File: config.mk
export PLATFORM = asap7
export DESIGN_NAME = tilelink_nto1_arbiter
export DESIGN_NICKNAME = d
export VERILOG_FILES = /design/src/rtl/tilelink_nto1_arbiter.sv
export SDC_FILE = /design/constraint.sdc
export NUM_CORES = 1
export LEC_CHECK = 0
export BUFFER_PORTS_ARGS = -buffer_cell BUFx2_ASAP7_75t_R
export CORE_MARGIN = 1.2
export CORE_UTILIZATION = 36
export CORNER = BC
export CTS_CLUSTER_DIAMETER = 40
export CTS_CLUSTER_SIZE = 40
export DETAILED_ROUTE_END_ITERATION = 10
export HOLD_SLACK_MARGIN = 6.0
export PLACE_DENSITY = 0.83
export RECOVER_POWER = 25
export SKIP_CTS_REPAIR_TIMING = 1
export SLEW_MARGIN = 0
export SYNTH_ARGS = -nofsm -noshare
export SYNTH_HDL_FRONTEND = slang
export SYNTH_SLANG_ARGS = --single-unit
File: constraint.sdc
# times in ps, capacitances in fF
create_clock -name tilelink_clock_i -period 246 [get_ports tilelink_clock_i]
set_clock_uncertainty 15 [all_clocks]
set_input_delay 24.6 -clock tilelink_clock_i [delete_from_list [all_inputs] [get_ports tilelink_clock_i]]
set_output_delay 24.6 -clock tilelink_clock_i [all_outputs]
set_load 2 [all_outputs]
File: src/rtl/tilelink_nto1_arbiter.sv
// -----------------------------------------------------------------------------
// tilelink_nto1_arbiter
//   Shares one TileLink-UL slave port between NM masters.
//   A channel: round-robin arbitration. The grant is locked for every beat of a
//   multi-beat Put burst. The granted master's index is prepended to a_source.
//   D channel: each response is routed back using the upper source bits. The
//   other D fields go to every master. Only the addressed master sees d_valid.
//
// Ports
//   tilelink_clock_i / tilelink_reset_i : clock, synchronous active-high reset
//   m_a_*        : per-master A channel, packed (master k at [k*W +: W])
//   m_a_ready    : per-master A ready
//   m_d_*        : D channel fields sent to all masters, with the master index
//                  removed from the source
//   m_d_valid    : per-master D valid, one-hot
//   m_d_ready    : per-master D ready
//   s_a_*        : A channel to the slave, source = {idx, master source}
//   s_d_*        : D channel from the slave, source = {idx, master source}
// -----------------------------------------------------------------------------
module tilelink_nto1_arbiter #(
  parameter int NM = 2,
  parameter int AW = 32,
  parameter int DW = 32,
  parameter int RS = 4,
  localparam int MW  = $clog2(NM),
  localparam int BB  = DW / 8,
  localparam int LBB = $clog2(BB)
) (
  input  logic                tilelink_clock_i,
  input  logic                tilelink_reset_i,
  // master-side A
  input  logic [NM*3-1:0]     m_a_opcode,
  input  logic [NM*3-1:0]     m_a_param,
  input  logic [NM*4-1:0]     m_a_size,
  input  logic [NM*RS-1:0]    m_a_source,
  input  logic [NM*AW-1:0]    m_a_address,
  input  logic [NM*BB-1:0]    m_a_mask,
  input  logic [NM*DW-1:0]    m_a_data,
  input  logic [NM-1:0]       m_a_corrupt,
  input  logic [NM-1:0]       m_a_valid,
  output logic [NM-1:0]       m_a_ready,
  // master-side D
  output logic [2:0]          m_d_opcode,
  output logic [1:0]          m_d_param,
  output logic [3:0]          m_d_size,
  output logic [RS-1:0]       m_d_source,
  output logic                m_d_denied,
  output logic                m_d_corrupt,
  output logic [DW-1:0]       m_d_data,
  output logic [NM-1:0]       m_d_valid,
  input  logic [NM-1:0]       m_d_ready,
  // slave-side A
  output logic [2:0]          s_a_opcode,
  output logic [2:0]          s_a_param,
  output logic [3:0]          s_a_size,
  output logic [RS+MW-1:0]    s_a_source,
  output logic [AW-1:0]       s_a_address,
  output logic [BB-1:0]       s_a_mask,
  output logic [DW-1:0]       s_a_data,
  output logic                s_a_corrupt,
  output logic                s_a_valid,
  input  logic                s_a_ready,
  // slave-side D
  input  logic [2:0]          s_d_opcode,
  input  logic [1:0]          s_d_param,
  input  logic [3:0]          s_d_size,
  input  logic [RS+MW-1:0]    s_d_source,
  input  logic                s_d_denied,
  input  logic                s_d_corrupt,
  input  logic [DW-1:0]       s_d_data,
  input  logic                s_d_valid,
  output logic                s_d_ready
);

  localparam logic ST_IDLE  = 1'b0;
  localparam logic ST_BURST = 1'b1;

  logic          fsm_reg, fsm_next;
  logic [MW-1:0] grant_reg, grant_next;
  logic [MW-1:0] rr_ptr_reg, rr_ptr_next;
  logic [15:0]   beats_left_reg, beats_left_next;
  // In IDLE, hold_sel_reg keeps an offered but unaccepted request stable.
  // Without it, a new valid from a higher-priority master could change s_a_*
  // before the current request fires.
  logic          hold_valid_reg, hold_valid_next;
  logic [MW-1:0] hold_sel_reg, hold_sel_next;

  logic [MW-1:0] rr_sel, sel;
  logic          a_valid, fire;
  logic [15:0]   sel_beats;
  logic [MW-1:0] d_idx;
  logic          d_ready_sel;
  int            cand;

  function automatic logic [MW-1:0] next_idx(input logic [MW-1:0] i);
    return (int'(i) == NM - 1) ? '0 : i + MW'(1);
  endfunction

  // Round-robin search. Candidates are scanned from farthest to nearest, so
  // the last match found is the nearest valid master at or after rr_ptr.
  always_comb begin
    rr_sel = rr_ptr_reg;
    cand   = 0;
    for (int off = NM - 1; off >= 0; off--) begin
      cand = int'(rr_ptr_reg) + off;
      if (cand >= NM) cand = cand - NM;
      if (m_a_valid[MW'(cand)]) rr_sel = MW'(cand);
    end
  end

  always_comb begin
    if (fsm_reg == ST_BURST) begin
      sel     = grant_reg;
      a_valid = m_a_valid[grant_reg];
    end else if (hold_valid_reg) begin
      sel     = hold_sel_reg;
      a_valid = m_a_valid[hold_sel_reg];
    end else begin
      sel     = rr_sel;
      a_valid = |m_a_valid;
    end
  end

  assign s_a_valid = a_valid && !tilelink_reset_i;
  assign fire      = s_a_valid && s_a_ready;

  // A-channel field multiplexer
  always_comb begin
    s_a_opcode  = '0;
    s_a_param   = '0;
    s_a_size    = '0;
    s_a_source  = '0;
    s_a_address = '0;
    s_a_mask    = '0;
    s_a_data    = '0;
    s_a_corrupt = 1'b0;
    for (int k = 0; k < NM; k++) begin
      if (sel == MW'(k)) begin
        s_a_opcode  = m_a_opcode[k*3 +: 3];
        s_a_param   = m_a_param[k*3 +: 3];
        s_a_size    = m_a_size[k*4 +: 4];
        s_a_source  = {MW'(k), m_a_source[k*RS +: RS]};
        s_a_address = m_a_address[k*AW +: AW];
        s_a_mask    = m_a_mask[k*BB +: BB];
        s_a_data    = m_a_data[k*DW +: DW];
        s_a_corrupt = m_a_corrupt[k];
      end
    end
  end

  // Only PutFull/PutPartial carry data across several beats. Get requests
  // always take one beat on A, whatever their size.
  always_comb begin
    sel_beats = 16'd1;
    if ((s_a_opcode == 3'd0 || s_a_opcode == 3'd1) && s_a_size > 4'(LBB))
      sel_beats = 16'd1 << (s_a_size - 4'(LBB));
  end

  always_comb begin
    fsm_next        = fsm_reg;
    grant_next      = grant_reg;
    rr_ptr_next     = rr_ptr_reg;
    beats_left_next = beats_left_reg;
    hold_valid_next = hold_valid_reg;
    hold_sel_next   = hold_sel_reg;
    if (fire) begin
      hold_valid_next = 1'b0;
      if (fsm_reg == ST_BURST) begin
        beats_left_next = beats_left_reg - 16'd1;
        if (beats_left_reg == 16'd1) begin
          fsm_next    = ST_IDLE;
          rr_ptr_next = next_idx(grant_reg);
        end
      end else if (sel_beats > 16'd1) begin
        fsm_next        = ST_BURST;
        grant_next      = sel;
        beats_left_next = sel_beats - 16'd1;
      end else begin
        rr_ptr_next = next_idx(sel);
      end
    end else if (fsm_reg == ST_IDLE && s_a_valid) begin
      hold_valid_next = 1'b1;
      hold_sel_next   = sel;
    end
  end

  always_ff @(posedge tilelink_clock_i) begin
    if (tilelink_reset_i) begin
      fsm_reg        <= ST_IDLE;
      grant_reg      <= '0;
      rr_ptr_reg     <= '0;
      beats_left_reg <= '0;
      hold_valid_reg <= 1'b0;
      hold_sel_reg   <= '0;
    end else begin
      fsm_reg        <= fsm_next;
      grant_reg      <= grant_next;
      rr_ptr_reg     <= rr_ptr_next;
      beats_left_reg <= beats_left_next;
      hold_valid_reg <= hold_valid_next;
      hold_sel_reg   <= hold_sel_next;
    end
  end

  // D channel: route each beat by the master index in the upper source bits
  assign d_idx       = s_d_source[RS+MW-1:RS];
  assign m_d_opcode  = s_d_opcode;
  assign m_d_param   = s_d_param;
  assign m_d_size    = s_d_size;
  assign m_d_source  = s_d_source[RS-1:0];
  assign m_d_denied  = s_d_denied;
  assign m_d_corrupt = s_d_corrupt;
  assign m_d_data    = s_d_data;

  // An index with no matching master keeps the default of 1, so that beat is
  // accepted and dropped. This stops a bad source from stalling the D channel.
  always_comb begin
    d_ready_sel = 1'b1;
    for (int k = 0; k < NM; k++)
      if (d_idx == MW'(k)) d_ready_sel = m_d_ready[k];
  end
  assign s_d_ready = d_ready_sel && !tilelink_reset_i;

  for (genvar gi = 0; gi < NM; gi++) begin : g_master
    assign m_a_ready[gi] = fire && (sel == MW'(gi));
    assign m_d_valid[gi] = s_d_valid && !tilelink_reset_i && (d_idx == MW'(gi));
  end

endmodule

==> qor.csv, run 1 <==
metric,value,unit
status,finished with violations,
failed_checks,negative setup slack,
worstHoldPathCells,4,
ios,359,
r2r-start,hold_valid_reg,
switching_share,39.78,%
min_path_type,in2reg,
largest_reg_flops,16,
min_period,271.1,ps
wire_per_inst,2.540,um
worstMarginPinSlew,54.28,ps
p_per_area,14570,nW/um^2
worst_slack,-25.15,ps
ys_seq_area_share,12.95,%
cts_buffers,3,
r2r-end,beats_left_reg[14],
synthArstFlopShare,0,%
p_leak,0.05086,uW
intPower,626.9,uW
ys_types,38,
grt_setup_unrepaired,true,
final_common_cell,BUFx2,
p_switching,414.2,uW
seq_area,6.167,um^2
cp_num_buf_inv,4,
numPlacedInstances,777,
cp_data_required_time,206,ps
rows,41,
dp_hpwl,1632,um
cp_top_family,buffers and inverters,
die_x,13.86,um
setup_viol,103,
track_usage,11.50,%
stdcell_count,803,
vias,6050,
layout_common_cells,"BUFx2 (254), AND3x1 (97), AO21x1 (90), BUFx3 (68), INVx1 (25)",
crit_type,reg2out,
routed_wirelength,2040,um
stdcell_area,71.46,um^2
core-area,126.1,um^2
fillers,646,
ir_drop,3.989,mV
dieArea,192.2,um^2
clk_latency,40,ps
avgSynthCellArea,0.1013,um^2
clkSlewWorstSetupHoldPaths,17,ps
nets,944,
ys_seq_elements,21,
slew_violations,0,
die_h,13.86,um
max_slew_margin,83.04,%
start_util,37.50,%
syn-cell-area,47.30,um^2
cp_common_cell,BUFx3,
grt_pass1_wl,2876,um
fmax,3.688,GHz
drive_above_1_share,57.28,%
viasPerCell,7.534,
first_pass_iters,4,
wl_m2,647,um
overflow,0,
drtIter0Drc,210,
rrSetupSlack,-16,ps
grt_max_degree,42,
critPathSlowestCell,DFFHQNx2,
p_seq_share,14.3,%
reg2reg_depth,9,
path_depth,7,
arrival,232,ps
startpoint_type,register,
clock-sinks,21,
drc,0,
cts_buffer_depth,2,
wl_m3,881,um
wl_m4,332,um
fin_crit_sh,110.2,%
gp_congestion,0.6732,
syn_nets,689,
numPortBuffers,264,
h-tree-depth,1,
cts_tree,done,
grt_pass1_vias,5258,
hold_viol_final,0,
cap_viol_max_count,0,
syn_to_final_growth,51.08,%
cp_max_fo,41,
ant_nets,0,
n_antenna_cell,0,
synth_cells,467,
placed_cell_area,67.21,um^2
multi_input_area,33.56,um^2
worstSetupEndpoint,s_a_address[28],
p_comb_share,76.2,%
max_stage_delay,53,ps
clockRootBuffer,BUFx4,
cp-startpoint,fsm_reg,
endpoint_kind,output pin,
synthFlopType,DFFHQNx1,
cp_cell_sequence,"INVx2, BUFx3, AO211x2, BUFx10, AND3x1, AO21x1, BUFx3",
pwr-share-clk,9.4,%
ys.warnings.count,1,
[stage by stage]
stage	utilization [%]	hold slack [ps]	TNS [ps]	worst slack [ps]	total power, uW
6_report	56.65	9.591	-1865	-25.15	1041
5_1_grt	56.65	10.84	-2157	-26.37	1070
4_1_cts	53.72	-11.19	-3459	-43.75	971.0
3_5_place_dp	53.29	31.81	-129.8	-15.10	873.2
3_3_place_gp	53.29	31.34	-73.32	-9.609	866.9
2_1_floorplan	-	15.78	-19.13	-10.31	637.2
[cell type report]
class | count | area share (%)
clock buffers | 4 | 0.7549
well taps | 82 | 3.346
multi-input cells | 328 | 46.97
repair buffers | 339 | 38.36
repair inverters | 1 | 0.1020
flip-flops and latches | 21 | 8.631
inverters | 28 | 1.836
[synth_stat cells (all sizes together) (6+ instances only)]
| master | n | area share [%] |
|---|---|---|
| INV | 28 | 2.7 |
| AND4 | 6 | 1.3 |
| AND3 | 99 | 19 |
| AO21 | 96 | 18 |
| NOR2 | 8 | 1.5 |
| AOI21 | 6 | 1.5 |
| AND2 | 15 | 3.0 |
| OR3 | 8 | 1.5 |
| AO32 | 6 | 1.5 |
| NAND2 | 10 | 2.0 |
| AO221 | 6 | 1.8 |
| OA21 | 10 | 2.2 |
| OA211 | 11 | 2.7 |
| BUF | 90 | 15 |
| OAI21 | 10 | 2.5 |
| DFFHQN | 21 | 13 |
[power groups by stage]
stage	combinational, uW	sequential, uW	clock (uW)
after floorplan	484	153	0
after global placement	713	154	0
after detailed placement	719	154	0
after CTS	723	149	98.8
after global routing	819	150	102
final	793	149	98.4
[per-layer routing]
| metal | track usage [%] | vias to the layer above | part of all wire, % |
|---|---|---|---|
| M6 | 0.6049 | 0 | 0.44 |
| M1 | - | 2166 | - |
| M5 | 5.098 | 36 | 8.3 |
| M2 | 24.04 | 2979 | 32 |
| M4 | 5.351 | 209 | 16 |
| M3 | 21.75 | 660 | 43 |
| M7 | 0 | - | 0 |
[worst min-delay path: stages]
cell,delay (ps)
BUFx2,10
BUFx2,14
AO221x1,20
INVx1,5
[logic make-up after synthesis]
family          after synthesis  synth area share, %
compound gates              167                38.44
xor+xnor                      1               0.3391
buf+inv                     118                17.20
flops                        21                12.95
simple gates                160                31.07
[how the worst min path moves through the flow]
stage                     slack (ps)       from             end
after floorplan                   16  s_a_ready    hold_sel_reg
after global placement            31  s_a_ready    hold_sel_reg
after detailed placement          32  s_a_ready    hold_sel_reg
after CTS                        -11  s_a_ready    hold_sel_reg
after global routing              11  s_a_ready  hold_valid_reg
final                             10  s_a_ready  hold_valid_reg
Note: power is estimated with default switching activity, not from simulation.
==> run 2: changes to the inputs <==
- ABC_AREA: default -> 1
- CORE_UTILIZATION: 36 -> 35
- PLACE_DENSITY: 0.83 -> 0.82
==> run 2 against run 1 <==
  * The run ends with negative hold slack, negative setup slack unresolved
  * Maximum frequency shrank 2.2%
  * Largest cell class unchanged
  * Cell count up 2.1%
  * Sequential power hardly changed
  * Worst setup slack worse by 6.0 ps
  * Critical path type unchanged
  * Total power increased by 6.4%
  * Non-clock buffer count shrank 2
  * Register-to-register slack got worse by 11 ps
==> qor.csv, run 2 <==
metric,value,unit,change
status,finished with violations,,
failed_checks,"negative hold slack, negative setup slack",,
ys_seq_elements,21,,unchanged
clkSlewWorstSetupHoldPaths,20,ps,+3 ps
grt_max_degree,58,,+38%
nets,961,,+1.8%
drc,0,,unchanged
setup_viol,105,,+1.9%
cp_data_required_time,206,ps,about the same
grt_setup_unrepaired,true,,
synth.area.top_cells,"AO21x1 (18%), AND2x2 (17%), DFFHQNx1 (13%), BUFx2 (11%), NAND2x1 (8.2%)",,
avgSynthCellArea,0.09782,um^2,-3.4%
netlist.area_leader.share,17.66,%,-0.47 points
whs,-1.611,ps,-11.20 ps
cts_buffers,3,,unchanged
dieArea,192.5,um^2,+0.16%
stdcell_area,73.69,um^2,+3.1%
max_slew_margin,87.45,%,+4.4 points
ir_drop,6.269,mV,+57%
clock-sinks,21,,unchanged
syn_nets,693,,+0.58%
syn-cell-area,46.07,um^2,-2.6%
rows,41,,unchanged
p_leak,0.05258,uW,+3.4%
numPortBuffers,264,,unchanged
synth_cells,471,,+0.86%
ant_nets,0,,unchanged
cts_buffer_depth,2,,unchanged
min_from,s_a_ready,,
arrival,238,ps,+6 ps
h-tree-depth,1,,unchanged
placed_cell_area,66.89,um^2,-0.48%
start_util,36.53,%,-0.97 points
dp_hpwl,1491,um,-8.7%
fmax,3.608,GHz,-2.2%
clk_latency,40,ps,about the same
layout_common_cells,"BUFx2 (245), AO21x1 (93), AND2x2 (75), BUFx3 (59), NAND2x1 (30)",,
crit_type,reg2out,,
startpoint_type,register,,
synthArstFlopShare,0,%,unchanged
worst_slack,-31.16,ps,-6.009 ps
ys_types,28,,-26%
clockRootBuffer,BUFx4,,
die_h,13.87,um,about the same
syn_to_final_growth,59.94,%,
grt_pass1_wl,2521,um,-12%
cts_tree,done,,
min_period,277.2,ps,+6.009 ps
viasPerCell,6.485,,-14%
synthFlopType,DFFHQNx1,,
fin_crit_sh,112.7,%,+2.4 points
die_x,13.87,um,about the same
gp_congestion,0.6341,,-5.8%
cap_viol_max_count,0,,unchanged
synth_top_area_cell,AO21x1,,
cp_cell_sequence,"BUFx6f, NOR2x2, INVx2, BUFx3, NAND2x1, AO21x1, AND2x2, OAI21x1, NOR2x1, BUFx3, AND2x4, BUFx6f",,
slew_violations,0,,unchanged
routed_wirelength,1828,um,-10%
min_path_type,in2reg,,
synthTopCellsByCount,"AO21x1 (93), AND2x2 (88), BUFx2 (70)",,
cp-startpoint,fsm_reg,,
track_usage,10.12,%,-1.4 points
hold_viol_final,1,,+1
worstMarginPinSlew,40.16,ps,-14.12 ps
ys.warnings.count,1,,unchanged
drive_above_1_share,65.99,%,+8.7 points
r2r-start,fsm_reg,,
ios,359,,unchanged
p_per_area,15030,nW/um^2,+3.1%
overflow,0,,unchanged
ys_seq_area_share,13.29,%,+0.34 points
n_antenna_cell,0,,unchanged
wire_per_inst,2.229,um,-12%
largest_reg_flops,16,,unchanged
vias,5318,,-12%
core-area,126.1,um^2,unchanged
grt_pass1_vias,4793,,-8.8%
drtIter0Drc,123,,-41%
final_common_cell,BUFx2,,
yosysMostFrequentCell,AO21x1,,
max_stage_delay,47,ps,-6 ps
cp_max_fo,3,,-93%
first_pass_iters,4,,unchanged
endpoint_kind,output pin,,
critPathSlowestCell,DFFHQNx1,,
run 2: changes by cell type in the layout (fill, tap and decap cells not counted), sizes merged, moves of 10 or more:
cell / previous run / this run
AND3: 99 / 11
AND2: 15 / 88
OA211: 11 / 1
NAND2: 10 / 47
NOR2: 8 / 29
AOI21: 6 / 18
run 2: critical path, delay by kind of cell (launching register included):
kind / cells / cell delay [ps]
buf+inv: 5 / 68
simple gates: 5 / 54
flops: 1 / 47
compound gates: 2 / 27
run 2: per-stage QoR:
step                setup slack (ps)  util [%]  std cells  TNS, ps  total power, uW
floorplan                     -31.11         -        471   -464.8            640.8
global placement              -23.89     53.03        791   -355.0            874.7
detailed placement            -27.14     53.03        791   -465.5            877.4
CTS                           -51.93     53.62        795    -3637             1004
global route                  -38.42     58.42        820    -2649             1142
finish                        -31.16     58.42        820    -1916             1107
run 2: power by group:
group / internal, uW / total [uW] / switching [uW]
logic: 445 / 828 / 383
clock network: 83.3 / 129 / 45.3
registers: 142 / 150 / 8.80
total: 670 / 1110 / 437
run 2: final timing paths:
| check | endpoint | slack (ps) | cells after the start |
|---|---|---|---|
| setup / recovery | m_a_ready[1] | -31 | 12 |
| hold / removal | hold_sel_reg | -2 | 3 |
| setup reg to reg | beats_left_reg[8] | -27 | 15 |
| hold reg to reg | beats_left_reg[3] | 34 | 2 |
run 2: cell type report:
type | instances | area, um^2
Multi-Input combinational cell | 342 | 34.45
Inverter | 34 | 1.677
Timing Repair Buffer | 337 | 28.29
Clock buffer | 4 | 0.7436
Fill cell | 703 | 52.44
Tap cell | 82 | 2.391
Sequential cell | 21 | 6.138
run 2: cell families (layout without fill, tap and decap cells):
group	Yosys count	in the layout	share of synthesized area (%)
AND/OR/NAND/NOR	194	194	39.46
AO/OA/AOI/OAI	144	144	30.38
buffers and inverters	108	375	15.47
flip-flops	21	21	13.29
XOR/XNOR	4	4	1.392
run 2: metal layers:
metal	routed length [um]	up-vias	global-route usage, %
M6	8	0	0.5731
M4	243	223	4.473
M3	789	457	19.02
M5	181	32	5.567
M1	-	2024	-
M2	606	2582	20.58
M7	0	-	0
==> run 3: changes to the inputs <==
- BUFFER_PORTS_ARGS: -buffer_cell BUFx2_ASAP7_75t_R -> -buffer_cell BUFx3_ASAP7_75t_R
- REMOVE_ABC_BUFFERS: default -> 1
==> run 3 against run 2 <==
  * The flow finishes with violations (negative setup slack)
  * Final area up 2.2%
  * Critical endpoint is now m_a_ready[0]
  * Sequential power about the same
  * Global-route usage rose by 1.5 points
  * Worst hold slack improved by 8.8 ps
  * Largest power group unchanged
  * First-iteration DRC count fell by 14%
  * Routed wire length up 8.9%
  * Register-to-register slack gained 4 ps
==> qor.csv, run 3 (synthesized netlist as in run 2, its figures left out) <==
metric,value,unit,change
placed_cell_area,70.45,um^2,+5.3%
arrival,237,ps,about the same
core-area,126.1,um^2,unchanged
max_slew_margin,75.76,%,-12 points
drc,0,,unchanged
grt_pass1_vias,5015,,+4.6%
drtIter0Drc,106,,-14%
n_antenna_cell,0,,unchanged
fin_crit_sh,112.6,%,about the same
overflow,0,,unchanged
fin_util,59.70,%,+1.3 points
cts_tree,done,,
h-tree-depth,1,,unchanged
dp_hpwl,1772,um,+19%
startpoint_type,register,,
ant_nets,0,,unchanged
p_per_area,14270,nW/um^2,-5.0%
preCtsSetupSlack,-28.46,ps,-1.318 ps
viasPerCell,6.279,,-3.2%
cts_buffers,3,,unchanged
largest_reg_flops,16,,unchanged
grt_max_degree,48,,-17%
wire_per_inst,2.445,um,+9.7%
fmax,3.611,GHz,about the same
rows,41,,unchanged
hold_viol_final,0,,-1
clock-sinks,21,,unchanged
grt_pass1_wl,2775,um,+10%
cp_data_required_time,206,ps,about the same
stdcell_area,75.31,um^2,+2.2%
worstMarginPinSlew,77.55,ps,+37.40 ps
dieArea,192.5,um^2,unchanged
failed_checks,negative setup slack,,
die_h,13.87,um,unchanged
layout_common_cells,"BUFx3 (306), AO21x1 (93), AND2x2 (71), NAND2x1 (37), NOR2x1 (26)",,
routed_wirelength,1990,um,+8.9%
gp_congestion,0.6132,,-3.3%
min_period,276.9,ps,-0.2436 ps
drive_above_1_share,64.48,%,-1.5 points
clkSlewWorstSetupHoldPaths,18,ps,-2 ps
min_path_type,in2reg,,
clockRootBuffer,BUFx4,,
clk_latency,39,ps,about the same
first_pass_iters,3,,-1
status,finished with violations,,
final_common_cell,BUFx3,,
whs,7.204,ps,+8.816 ps
setup_viol,103,,-1.9%
reg2reg_depth,13,,-2
p_leak,0.05595,uW,+6.4%
cap_viol_max_count,0,,unchanged
numPortBuffers,264,,unchanged
die_x,13.87,um,unchanged
nets,955,,-0.62%
slew_violations,0,,unchanged
ios,359,,unchanged
syn_to_final_growth,63.45,%,
track_usage,11.63,%,+1.5 points
cp_max_fo,4,,+1
crit_type,reg2out,,
start_util,36.53,%,unchanged
worstHoldPathCells,4,,+1
worst_slack,-30.91,ps,+0.2436 ps
vias,5111,,-3.9%
endpoint_kind,output pin,,
cts_buffer_depth,2,,unchanged
grt_setup_unrepaired,true,,
ir_drop,3.911,mV,-38%
run 3: changes by cell type in the layout (fill, tap and decap cells not counted), moves of 2 or more:
cell,change
AND2x2,-4
BUFx12f,+2
BUFx6f,-8
INVx3,-2
AND2x4,+4
BUFx3,+247
BUFx2,-240
NAND2x2,-7
BUFx10,-3
BUFx4f,-2
NAND2x1,+7
run 3: worst max-delay path, stage by stage, from the launching register on:
cell      delay, ps
DFFHQNx2         53
BUFx3            19
BUFx6f           13
NAND2x2           7
NAND2x1           7
AO21x1           15
AND2x2           14
OAI21x1          11
NOR2x1           13
BUFx3            16
AND2x2           14
BUFx3            14
run 3: routing by layer:
layer  routed length (um)  up-vias  global-route usage (%)  share of wire (%)
M7                      0        -                       0                  0
M1                      -     2012                       -                  -
M6                     19        0                  0.9551               0.95
M2                    428     2428                   14.32                 22
M4                    463      227                   14.60                 23
M5                    284       14                   9.407                 14
M3                    794      430                   20.16                 40
run 3: worst paths after layout:
check                    start                end  slack [ps]
max                    fsm_reg       m_a_ready[0]         -31
min reg2reg  beats_left_reg[3]  beats_left_reg[3]          36
min           tilelink_reset_i  beats_left_reg[5]           7
max reg2reg            fsm_reg  beats_left_reg[9]         -23
run 3: cell type report:
cell class | count | area (um^2)
sequential | 21 | 6.138
fill | 660 | 50.83
clock buffer | 4 | 0.3791
timing repair buffer | 331 | 30.52
multi-input combinational | 342 | 34.16
inverter | 34 | 1.720
tap | 82 | 2.391
run 3: per-stage QoR:
stage                     instances  setup TNS [ps]  total power, uW
after CTS                       796           -4845             1003
after global routing            814           -2298             1108
final                           814           -1686             1075
after global placement          792           -1165            922.0
after floorplan                 397          -16757            617.6
after detailed placement        792           -1507            930.0
run 3: where the power goes:
group	leakage, uW	internal, uW	total [uW]	switching (uW)
clock	0.000272	34.6	76.0	41.3
combinational	0.0522	472	848	375
sequential	0.00349	142	151	9.33
